### src/rtl/servo_pwm_capture.sv
`timescale 1ns/1ps
// Measures high time and rise-to-rise period of a servo PWM input; publishes on each frame-ending rise.
// Latency: 3 edges from pwm_in rise to sample_valid. No backpressure; a timeout flags loss of signal.
module servo_pwm_capture #(
  parameter int unsigned MIN_WIDTH  = 50000,
  parameter int unsigned MAX_WIDTH  = 250000,
  parameter int unsigned MIN_PERIOD = 1000000,
  parameter int unsigned MAX_PERIOD = 4000000
) (
  input  logic        clock_clk,
  input  logic        reset_low,
  input  logic        pwm_in,
  output logic [31:0] width_out,
  output logic [31:0] period_out,
  output logic        sample_valid,
  output logic        in_range,
  output logic        signal_lost
);

  localparam logic [31:0] MIN_W = 32'(MIN_WIDTH);
  localparam logic [31:0] MAX_W = 32'(MAX_WIDTH);
  localparam logic [31:0] MIN_P = 32'(MIN_PERIOD);
  localparam logic [31:0] MAX_P = 32'(MAX_PERIOD);

  typedef enum logic [1:0] {IDLE, HIGH, LOW} state_t;

  state_t      state, state_nxt;
  logic        sync_a, sync, prev;
  logic        rise, fall;
  logic [31:0] width_cnt, period_cnt, width_nxt, period_nxt;
  logic        publish, timeout;
  logic        range_ok;

  always_ff @(posedge clock_clk or negedge reset_low) begin
    if (!reset_low) begin
      sync_a <= 1'b0;
      sync   <= 1'b0;
      prev   <= 1'b0;
    end else begin
      sync_a <= pwm_in;
      sync   <= sync_a;
      prev   <= sync;
    end
  end

  assign rise = sync & ~prev;
  assign fall = ~sync & prev;

  assign range_ok = (width_cnt >= MIN_W) && (width_cnt <= MAX_W) &&
                    (period_cnt >= MIN_P) && (period_cnt <= MAX_P);

  // Timeout is tested before any increment so the counters stop at MAX_P.
  always_comb begin
    state_nxt  = state;
    width_nxt  = width_cnt;
    period_nxt = period_cnt;
    publish    = 1'b0;
    timeout    = 1'b0;
    case (state)
      IDLE: begin
        if (rise) begin
          state_nxt  = HIGH;
          width_nxt  = 32'd1;
          period_nxt = 32'd1;
        end
      end
      HIGH: begin
        if (period_cnt >= MAX_P) begin
          timeout    = 1'b1;
          state_nxt  = IDLE;
          width_nxt  = '0;
          period_nxt = '0;
        end else if (fall) begin
          state_nxt  = LOW;
          period_nxt = period_cnt + 32'd1;
        end else begin
          width_nxt  = width_cnt + 32'd1;
          period_nxt = period_cnt + 32'd1;
        end
      end
      LOW: begin
        if (rise) begin
          publish    = 1'b1;
          state_nxt  = HIGH;
          width_nxt  = 32'd1;
          period_nxt = 32'd1;
        end else if (period_cnt >= MAX_P) begin
          timeout    = 1'b1;
          state_nxt  = IDLE;
          width_nxt  = '0;
          period_nxt = '0;
        end else begin
          period_nxt = period_cnt + 32'd1;
        end
      end
      default: begin
        state_nxt  = IDLE;
        width_nxt  = '0;
        period_nxt = '0;
      end
    endcase
  end

  always_ff @(posedge clock_clk or negedge reset_low) begin
    if (!reset_low) begin
      state      <= IDLE;
      width_cnt  <= '0;
      period_cnt <= '0;
    end else begin
      state      <= state_nxt;
      width_cnt  <= width_nxt;
      period_cnt <= period_nxt;
    end
  end

  always_ff @(posedge clock_clk or negedge reset_low) begin
    if (!reset_low) begin
      width_out    <= '0;
      period_out   <= '0;
      sample_valid <= 1'b0;
      in_range     <= 1'b0;
      signal_lost  <= 1'b1;
    end else begin
      sample_valid <= publish;
      if (publish) begin
        width_out   <= width_cnt;
        period_out  <= period_cnt;
        in_range    <= range_ok;
        signal_lost <= 1'b0;
      end else if (timeout) begin
        signal_lost <= 1'b1;
      end
    end
  end

endmodule

### config.mk
export PLATFORM = asap7
export DESIGN_NAME = servo_pwm_capture
export DESIGN_NICKNAME = d
export VERILOG_FILES = /design/src/rtl/servo_pwm_capture.sv
export SDC_FILE = /design/constraint.sdc
export NUM_CORES = 1
export LEC_CHECK = 0
export BUFFER_PORTS_ARGS = -buffer_cell BUFx2_ASAP7_75t_R
export CORE_UTILIZATION = 41
export CORNER = TC
export DETAILED_ROUTE_END_ITERATION = 7
export GPL_ROUTABILITY_DRIVEN = 0
export GPL_TIMING_DRIVEN = 0
export REMOVE_ABC_BUFFERS = 1
export SLEW_MARGIN = 15
export SYNTH_ARGS = -nofsm -noshare
export SYNTH_HDL_FRONTEND = slang
export SYNTH_SLANG_ARGS = --single-unit
### constraint.sdc
# times in ps, capacitances in fF
create_clock -name clock_clk -period 590 [get_ports clock_clk]
set_clock_uncertainty 10 [all_clocks]
set_input_delay 59 -clock clock_clk [delete_from_list [all_inputs] [get_ports clock_clk]]
set_output_delay 59 -clock clock_clk [all_outputs]
set_load 10 [all_outputs]
==> results of run 1 <==
## report_power, final
part	leakage, µW	internal [µW]	switching [µW]	total [µW]
clock network	0.00767	178	89.5	268
logic	0.0477	164	338	502
registers	0.0183	274	37.6	312
total	0.0737	617	465	1080
## routing by layer
metal	GRT usage [%]	share of wire [%]
M7	0	0
M4	2.27	6.9
M2	16.2	40
M6	0	0
M3	14.3	50
M5	2.50	3.4
## worst max path at each step
stage,start,endpoint,slack (ps),cells past startpoint
CTS,state[0],in_range,82,7
floorplan,state[0],in_range,-112,6
detailed placement,state[0],in_range,83,7
global route,state[0],in_range,62,7
finish,state[0],in_range,83,7
global placement,state[0],in_range,-216,6
## flip-flops by register name (all words and copies together), names as in the netlist
signal,flops
sync,1
width_cnt,32
in_range,1
period_cnt,22
state,2
width_out,32
sync_a,1
signal_lost,1
prev,1
sample_valid,1
period_out,22
## metrics by stage
stage | cell area [µm²] | TNS (ps) | cells | worst slack, ps | power [µW]
after detailed placement | 96.3 | 0 | 828 | 83.0 | 820
after global routing | 102 | 0 | 865 | 61.8 | 1120
after floorplan | 86.8 | -3051 | 655 | -112 | 720
after CTS | 102 | 0 | 863 | 82.2 | 1090
final | 102 | 0 | 865 | 82.9 | 1080
after global placement | 94.2 | -8040 | 820 | -216 | 814
## logic make-up (layout without fill, tap and decap cells)
group	count (synthesis)	count (layout)
flip-flops	116	116
AO/OA/AOI/OAI	136	136
buffers and inverters	122	177
other	2	126
AND/OR/NAND/NOR	196	196
XOR/XNOR	8	8
## critical path, delay by kind of cell, from the launching register on
kind                   cells  cell delay [ps]
flip-flops                 1               93
buffers and inverters      3              181
AND/OR/NAND/NOR            3              164
AO/OA/AOI/OAI              1               25
## layout by cell type (no fill, tap or decap), drive strengths merged
master	instances
OAI22	1
INV	74
DFFASRHQN	116
OA211	15
NAND2	70
AO32	6
AND4	8
AOI22	1
NAND3	1
AND2	14
OR3	27
AND5	5
AOI211	3
TIEHI	116
AO21	12
BUF	103
OR5	6
NOR2	3
AOI21	9
XOR2	8
AO22	2
AO221	1
OAI21	28
AND3	34
OR2	16
TIELO	10
OA21	58
OR4	12
## cell type report
cell class / instances / area (µm²) / area share, %
Sequential cell: 116 / 44.0 / 43.1
Multi-Input combinational cell: 340 / 34.1 / 33.4
Timing Repair Buffer: 73 / 6.87 / 6.72
Tie cell: 126 / 5.51 / 5.40
Clock buffer: 30 / 5.29 / 5.18
Inverter: 73 / 3.22 / 3.16
Tap cell: 106 / 3.09 / 3.03
Clock inverter: 1 / 0.0729 / 0.0714
## Yosys cell counts
cell type,number
NOR2x1,3
AOI211x1,3
OA211x2,15
AND2x2,14
AOI21x1,9
TIEHIx1,1
OR2x2,16
AND3x1,33
OAI22x1,1
INVx1,73
AND4x1,8
AND3x2,1
AO221x1,1
OR3x1,27
NAND3x1,1
AO21x1,12
OAI21x1,28
AO22x1,2
OR4x1,12
OR5x1,6
OA21x2,58
BUFx3,2
DFFASRHQNx1,116
NAND2x1,70
TIELOx1,1
BUFx6f,4
AO32x1,6
BUFx2,43
XOR2x2,8
AOI22x1,1
AND5x1,5
==> out/qor.yml, run 1 <==
placement:
  dp.final_hpwl_um: 1060
  portBuffers: 59
floorplanning:
  die_y_um: 16.4
  io-pin-count: 70
  core.rowCount: 53
  die_width_um: 16.4
  start_util_pct: 41.5
  core_area_um2: 206
  die_area_um2: 270
logic_synthesis:
  syn_area_um2: 85.2
  synth_area_leader_cell: "DFFASRHQNx1"
  synth_cells: 580
  synth-simple-area-share_pct: 20.9
  ys_seq_elements: 116
  syn_avg_cell_area_um2: 0.147
  yosys_warnings: 1
  synth_comb_area_leader: "simple AND/OR/NAND/NOR gates"
  synthTopCellsByArea: "DFFASRHQNx1 (52%), NAND2x1 (7.2%), OA21x2 (6.9%), OAI21x1 (3.8%), INVx1 (3.7%)"
  synth-seq-area-share_pct: 51.6
  synthAdderAreaFrac_pct: 0
  synth.top_cell.area_share_pct: 51.6
  synth_cell_type_count: 31
  synthXorXnorAreaFrac_pct: 1.51
  synth-compound-area-share_pct: 17.6
clocking:
  post-cts-setup-buffers: 0
  holdBufCountCts: 4
  cts_resized: 0
  root_buffer: "BUFx4"
  cts_buffer_depth: 2
  numCtsBuffers: 17
  clk_pin_slew_ps: 14
  clock_sinks: 116
  insertion_delay_ps: 82
  cts_tree: "built"
  htree_levels: 4
worst_setup_path:
  criticalPathCategory: "reg2reg"
  reg2reg_slack_ps: 83
  crit_chain: "INVx1 > OR4x1 > INVx3 > BUFx16f > AND2x2 > AND4x1 > AO32x1"
  startpoint_type: "register"
  critPathRequiredTime_ps: 640
  slowest_delay_ps: 106
  cp_slowest_cell: "OR4x1"
  reg2reg_depth: 7
  rr_endpoint: "in_range"
  worst_setup_path_end_kind: "register"
  reg2reg_from: "state[0]"
  cp.arrival_ps: 557
  critPathMaxFanout: 34
power_and_ir_drop:
  vdd_drop_max_mv: 2.57
  p_leak_uw: 0.0737
  cellPowerDensity_nw_per_um2: 10600
finish:
  area_growth_syn_to_layout_pct: 19.8
  nets: 750
  n_antenna_cell: 0
  nFillCells: 1110
  drive_gt1_share_pct: 28.6
  fin_util_pct: 49.7
global_routing:
  grt_max_degree: 51
  first_global_vias: 5277
  grt_overflow: 0
  grt_pass1_wl_um: 2490
  gr-usage-all-layers_pct: 7.15
route:
  routed_via_density: 6.47
  via_count: 5595
  drc: 0
  drt-wirelength-per-cell_um: 1.75
  dr.first_iter.drc_count: 135
  wl_m3_um: 757
  antenna_left: 0
  first_pass_iters: 4
  wl_m4_um: 104
  drt_wl_total_um: 1510
  m2Wirelength_um: 597
min_path:
  min_path_type: "in2async"
run_status:
  outcome: "completed"
timing:
  hold_slack_ps: 20.2
  min_period_ps: 507
  hold_viol_final: 0
  report.final.slew_viol_count: 0
  fmax_mhz: 1970
  post-route-period-util_pct: 85.9
  rsz0062_at_grt: "false"
  setup_viol: 0
  slew_headroom_pct: 48.0
  tightestPinTransition_ps: 166
run:
  cap_violations: 0
Note: power is estimated with default switching activity, not from simulation.
==> run 2, diff against run 1 <==
- CORE_ASPECT_RATIO: not set -> 0.75
- clock period: 590 -> 495 ps (I/O delays scaled with it)
==> run 2 against run 1 <==
Via count increased by 1.0%. Sequential power increased by 19%. Die area increased by 0.22%. Global-route usage increased by 0.070 points. Largest power group unchanged. Maximum frequency increased by 6.6%. Wire length about the same. Setup slack got worse by 64 ps. Clock power increased by 15%. Combinational power increased by 19%. First-iteration DRC count increased by 16%.
==> out/qor.yml, run 2 (synthesis results as in run 1) <==
floorplanning:
  start_util_pct: 42.3  # +0.85 points
  die_area_um2: 270  # +0.22%
  die_width_um: 18.6  # +14%
  io-pin-count: 70  # unchanged
  core.rowCount: 45  # -15%
  core_area_um2: 201  # -2.0%
  die_y_um: 14.5  # -12%
run_status:
  outcome: "completed"
min_path:
  hold_start: "pwm_in"
  min_path_type: "in2reg"
  holdPathStages: 4
  holdPathEnd: "sync_a"
global_routing:
  first_global_vias: 5362  # +1.6%
  gr-usage-all-layers_pct: 7.22  # +0.070 points
  grt_overflow: 0  # unchanged
  use_m2_pct: 17.9  # +1.8 points
  gr-usage-m3_pct: 12.8  # -1.5 points
  grt_busiest_layer: "M2"
  m4_usage_pct: 2.57  # +0.29 points
  grt_max_degree: 51  # unchanged
  grt_pass1_wl_um: 2540  # +2.3%
worst_setup_path:
  worst_setup_path_end_kind: "register"
  reg2reg_from: "state[0]"
  slowest_delay_ps: 92  # -14 ps
  reg2reg_depth: 7  # unchanged
  cp_slowest_cell: "DFFASRHQNx1"
  critPathRequiredTime_ps: 547  # -94 ps
  cp.arrival_ps: 527  # -30 ps
  criticalPathCategory: "reg2reg"
  rr_endpoint: "in_range"
  reg2reg_slack_ps: 19  # -64 ps
  cp.depth: 7  # unchanged
  critical-path-top-delay-family: "simple AND/OR/NAND/NOR gates"
  cp_num_buf_inv: 3  # unchanged
  critPathMaxFanout: 37  # +8.8%
  startpoint_type: "register"
  crit_chain: "INVx1 > OR4x2 > INVx3 > BUFx16f > AND2x2 > AND4x1 > AO32x1"
timing:
  rsz0062_at_grt: "false"
  tightestPinTransition_ps: 141  # -25.8 ps
  hold_viol_final: 0  # unchanged
  slew_headroom_pct: 56.1  # +8.1 points
  fmax_mhz: 2100  # +6.6%
  min_period_ps: 476  # -31.5 ps
  setup_viol: 0  # unchanged
  report.final.slew_viol_count: 0  # unchanged
  post-route-period-util_pct: 96.1  # +10 points
finish:
  nFillCells: 1075  # -3.2%
  largestRegisters: "width_cnt: 32 flops, width_out: 32 flops"
  drive_gt1_share_pct: 28.5  # -0.057 points
  n_antenna_cell: 0  # unchanged
  area_growth_syn_to_layout_pct: 18.8
  nets: 749  # -0.13%
  final_cell_mix: "DFFASRHQNx1 (116), TIEHIx1 (116), INVx1 (72), NAND2x1 (70), BUFx2 (68)"
  stdcell_count: 847  # -2.1%
clocking:
  htree_levels: 4  # unchanged
  numCtsBuffers: 17  # unchanged
  clock_sinks: 116  # unchanged
  cts_buffer_depth: 2  # unchanged
  insertion_delay_ps: 83  # about the same
  cts_tree: "built"
  clk_pin_slew_ps: 13  # about the same
  root_buffer: "BUFx4"
route:
  antenna_left: 0  # unchanged
  routed_via_density: 6.67  # +3.2%
  drt_wl_total_um: 1510  # about the same
  via_count: 5653  # +1.0%
  first_pass_iters: 4  # unchanged
  drc: 0  # unchanged
  drt-wirelength-per-cell_um: 1.79  # +2.2%
  dr.first_iter.drc_count: 156  # +16%
run:
  cap_violations: 0  # unchanged
power_and_ir_drop:
  cellPowerDensity_nw_per_um2: 12600  # +19%
  p_leak_uw: 0.0730  # -0.84%
  vdd_drop_max_mv: 6.65  # +160%
  finalPower_uw: 1270  # +18%
placement:
  portBuffers: 59  # unchanged
  dp.cells: 811  # -2.1%
  dp.final_hpwl_um: 1050  # -1.2%
[run 2: cell count changes in the layout (fill, tap and decap cells not counted)]
cell / change
INVx3: +1
BUFx6f: -1
OR4x1: -1
BUFx8: -2
OR4x2: +1
[run 2: worst max path at each step]
stage | slack, ps | endpoint | from
6_report | 19 | in_range | state[0]
5_1_grt | 7 | in_range | state[0]
4_1_cts | 33 | in_range | state[0]
3_5_place_dp | 4 | in_range | state[0]
3_3_place_gp | -320 | in_range | state[0]
2_1_floorplan | -207 | in_range | state[0]
[run 2: tightest hold or removal path: stages]
cell	delay (ps)
BUFx2	15
BUFx2	17
BUFx2	17
BUFx2	17
[run 2: timing repair]
item | 4_1_cts | 5_1_grt
resized for setup | 1 | 0
endpoints found under the setup margin | 1 | 0
hold buffers | 6 | 0
setup buffers | 0 | 0
hold endpoints to repair | 21 | 0
[run 2: cell type report]
class	count	area, µm²	share of cell area [%]
flip-flops and latches	116	44.0	43.4
well taps	90	2.62	2.59
tie cells	126	5.51	5.44
clock inverters	2	0.146	0.144
clock buffers	28	4.94	4.88
inverters	73	3.22	3.18
repair buffers	72	6.72	6.64
multi-input cells	340	34.1	33.7
[run 2: power by group]
| part | total [µW] | internal, µW | switching, µW |
|---|---|---|---|
| combinational | 595 | 193 | 402 |
| sequential | 371 | 327 | 44.3 |
| clock | 309 | 200 | 108 |
[run 2: per-stage QoR]
step	utilization, %	cell area (µm²)	TNS, ps	hold slack, ps	setup WS (ps)
after floorplan	-	86.8	-7706	12.8	-207
after global placement	46.5	93.7	-12658	37.4	-320
after detailed placement	47.5	95.7	0	38.3	4.02
after CTS	50.3	101	0	5.89	33.0
after global routing	50.3	101	0	4.28	6.57
final	50.3	101	0	9.48	19.4
[run 2: metal layers]
metal,up-vias,routed length [µm]
M1,2138,-
M2,3219,654
M3,247,697
M4,49,119
M5,0,41
M6,0,0
M7,-,0
==> run 3, diff against run 2 <==
- clock period: 495 -> 381 ps (I/O delays scaled with it)
==> run 3 against run 2 <==
Global-route usage is 0.24 points higher. Combinational power grew 36%. Critical endpoint is now width_cnt[23]. Power increased by 32%. Cell count increased by 4.1%. Clock-buffer cell count unchanged. Cell area rose by 3.4%. Largest cell class unchanged. Highest routed layer unchanged.
==> out/qor.yml, run 3 (synthesis results as in run 1) <==
power_and_ir_drop:
  p_leak_uw: 0.0800  # +9.6%
  vdd_drop_max_mv: 8.71  # +31%
  finalPower_uw: 1680  # +32%
  cellPowerDensity_nw_per_um2: 16100  # +28%
worst_setup_path:
  worst_setup_path_end_kind: "register"
  crit_chain: "OR5x1 > OR4x1 > OR4x1 > OR3x2 > BUFx6f > OAI21x1 > OA211x2"
  cp.depth: 7  # unchanged
  critPathRequiredTime_ps: 433  # -113 ps
  critical-path-top-delay-family: "simple AND/OR/NAND/NOR gates"
  critPathMaxFanout: 6  # -84%
  reg2reg_slack_ps: 8  # -12 ps
  startpoint_type: "register"
  cp.arrival_ps: 425  # -102 ps
  reg2reg_depth: 7  # unchanged
  rr_endpoint: "width_cnt[23]"
  cp_num_buf_inv: 1  # -2
  reg2reg_from: "width_cnt[3]"
  slowest_delay_ps: 62  # -30 ps
  cp_slowest_cell: "DFFASRHQNx1"
  criticalPathCategory: "reg2reg"
  timing.critical_path.mode_cell: "OR4x1"
floorplanning:
  die_y_um: 14.5  # unchanged
  io-pin-count: 70  # unchanged
  core.rowCount: 45  # unchanged
  core_area_um2: 201  # unchanged
  die_width_um: 18.6  # unchanged
  die_area_um2: 270  # unchanged
  start_util_pct: 42.3  # unchanged
placement:
  placed_cell_area_um2: 95.7  # unchanged
  dp.cells: 811  # unchanged
  dp.final_hpwl_um: 1050  # unchanged
  portBuffers: 59  # unchanged
timing:
  setup_viol: 0  # unchanged
  tightestPinTransition_ps: 101  # -40.0 ps
  min_period_ps: 373  # -102 ps
  post-route-period-util_pct: 98.0  # +1.9 points
  fmax_mhz: 2680  # +27%
  slew_headroom_pct: 68.6  # +12 points
  report.final.slew_viol_count: 0  # unchanged
  fin_setup_tns_ps: 0  # unchanged
  hold_viol_final: 0  # unchanged
  rsz0062_at_grt: "true"
global_routing:
  grt_pass1_wl_um: 2620  # +3.1%
  first_global_vias: 5460  # +1.8%
  gr-usage-all-layers_pct: 7.47  # +0.24 points
  grt_max_degree: 51  # unchanged
  grt_overflow: 0  # unchanged
route:
  antenna_left: 0  # unchanged
  drt-wirelength-per-cell_um: 1.77  # -0.79%
  dr.first_iter.drc_count: 121  # -22%
  routed_via_density: 6.58  # -1.4%
  drt_wl_total_um: 1560  # +3.3%
  drc: 0  # unchanged
  m2Wirelength_um: 660  # +0.92%
  routed.top_layer: "M5"
  wl_m3_um: 730  # +4.7%
  first_pass_iters: 4  # unchanged
  via_count: 5806  # +2.7%
  wl_m4_um: 131  # +10%
clocking:
  clock_sinks: 116  # unchanged
  htree_levels: 4  # unchanged
  numCtsBuffers: 17  # unchanged
  cts_tree: "built"
  root_buffer: "BUFx4"
  clk_pin_slew_ps: 13  # about the same
  insertion_delay_ps: 83  # about the same
  cts_buffer_depth: 2  # unchanged
finish:
  stdcell_count: 882  # +4.1%
  n_antenna_cell: 0  # unchanged
  final_cell_mix: "DFFASRHQNx1 (116), TIEHIx1 (116), INVx1 (70), NAND2x1 (70), BUFx2 (69)"
  fin_util_pct: 52.0  # +1.7 points
  nFillCells: 1076  # +0.093%
  fin_area_um2: 105  # +3.4%
  nets: 784  # +4.7%
  drive_gt1_share_pct: 32.3  # +3.8 points
  largestRegisters: "width_cnt: 32 flops, width_out: 32 flops"
  area_growth_syn_to_layout_pct: 22.8
run:
  cap_violations: 0  # unchanged
min_path:
  min_path_type: "in2async"
run_status:
  outcome: "completed"
-- run 3: per-stage QoR --
step	worst slack, ps	hold slack, ps
global placement	-434	33.6
global route	-1.34	2.08
detailed placement	-110	33.7
floorplan	-321	1.43
finish	7.78	2.71
CTS	0.247	2.22
-- run 3: area by class of cell --
type	instances	area, µm²	share of cell area [%]
flip-flops and latches	116	44.0	42.0
multi-input cells	340	34.1	32.6
repair buffers	107	10.0	9.56
tie cells	126	5.51	5.27
clock buffers	28	4.94	4.72
inverters	73	3.30	3.15
well taps	90	2.62	2.51
clock inverters	2	0.146	0.139
-- run 3: worst max path at each step --
stage	end	slack (ps)	start
6_report	width_cnt[23]	8	width_cnt[3]
5_1_grt	width_cnt[23]	-1	width_cnt[3]
4_1_cts	width_cnt[16]	0.2	period_cnt[13]
3_5_place_dp	in_range	-110	state[0]
3_3_place_gp	in_range	-434	state[0]
2_1_floorplan	in_range	-321	state[0]
-- run 3: repair_timing --
action                                  in CTS  in global routing
setup buffers                               21                 13
gates cloned                                 0                  0
endpoints found under the setup margin      67                 15
gates resized for setup                      6                  6
endpoints found under the hold margin       25                  0
hold buffers                                 7                  0
pin swaps                                    4                  6
-- run 3: report_power, final --
group,switching [µW],leakage [µW],internal (µW)
Sequential,46.1,0.0183,425
Combinational,541,0.0544,270
Clock,142,0.00726,260
Total,729,0.0800,955
-- run 3: layer usage --
layer	vias to the layer above	track usage, %
M1	2208	-
M4	52	2.47
M2	3262	18.8
M5	0	2.52
M6	0	0
M7	-	0
M3	284	13.2
-- run 3: worst register-to-register path: cells and delay by family (launching register included) --
kind / cells / stage delay, ps
DFF: 1 / 62
and+or+nand+nor: 4 / 212
AOI/OAI and AO/OA: 2 / 40
buffers and inverters: 1 / 29
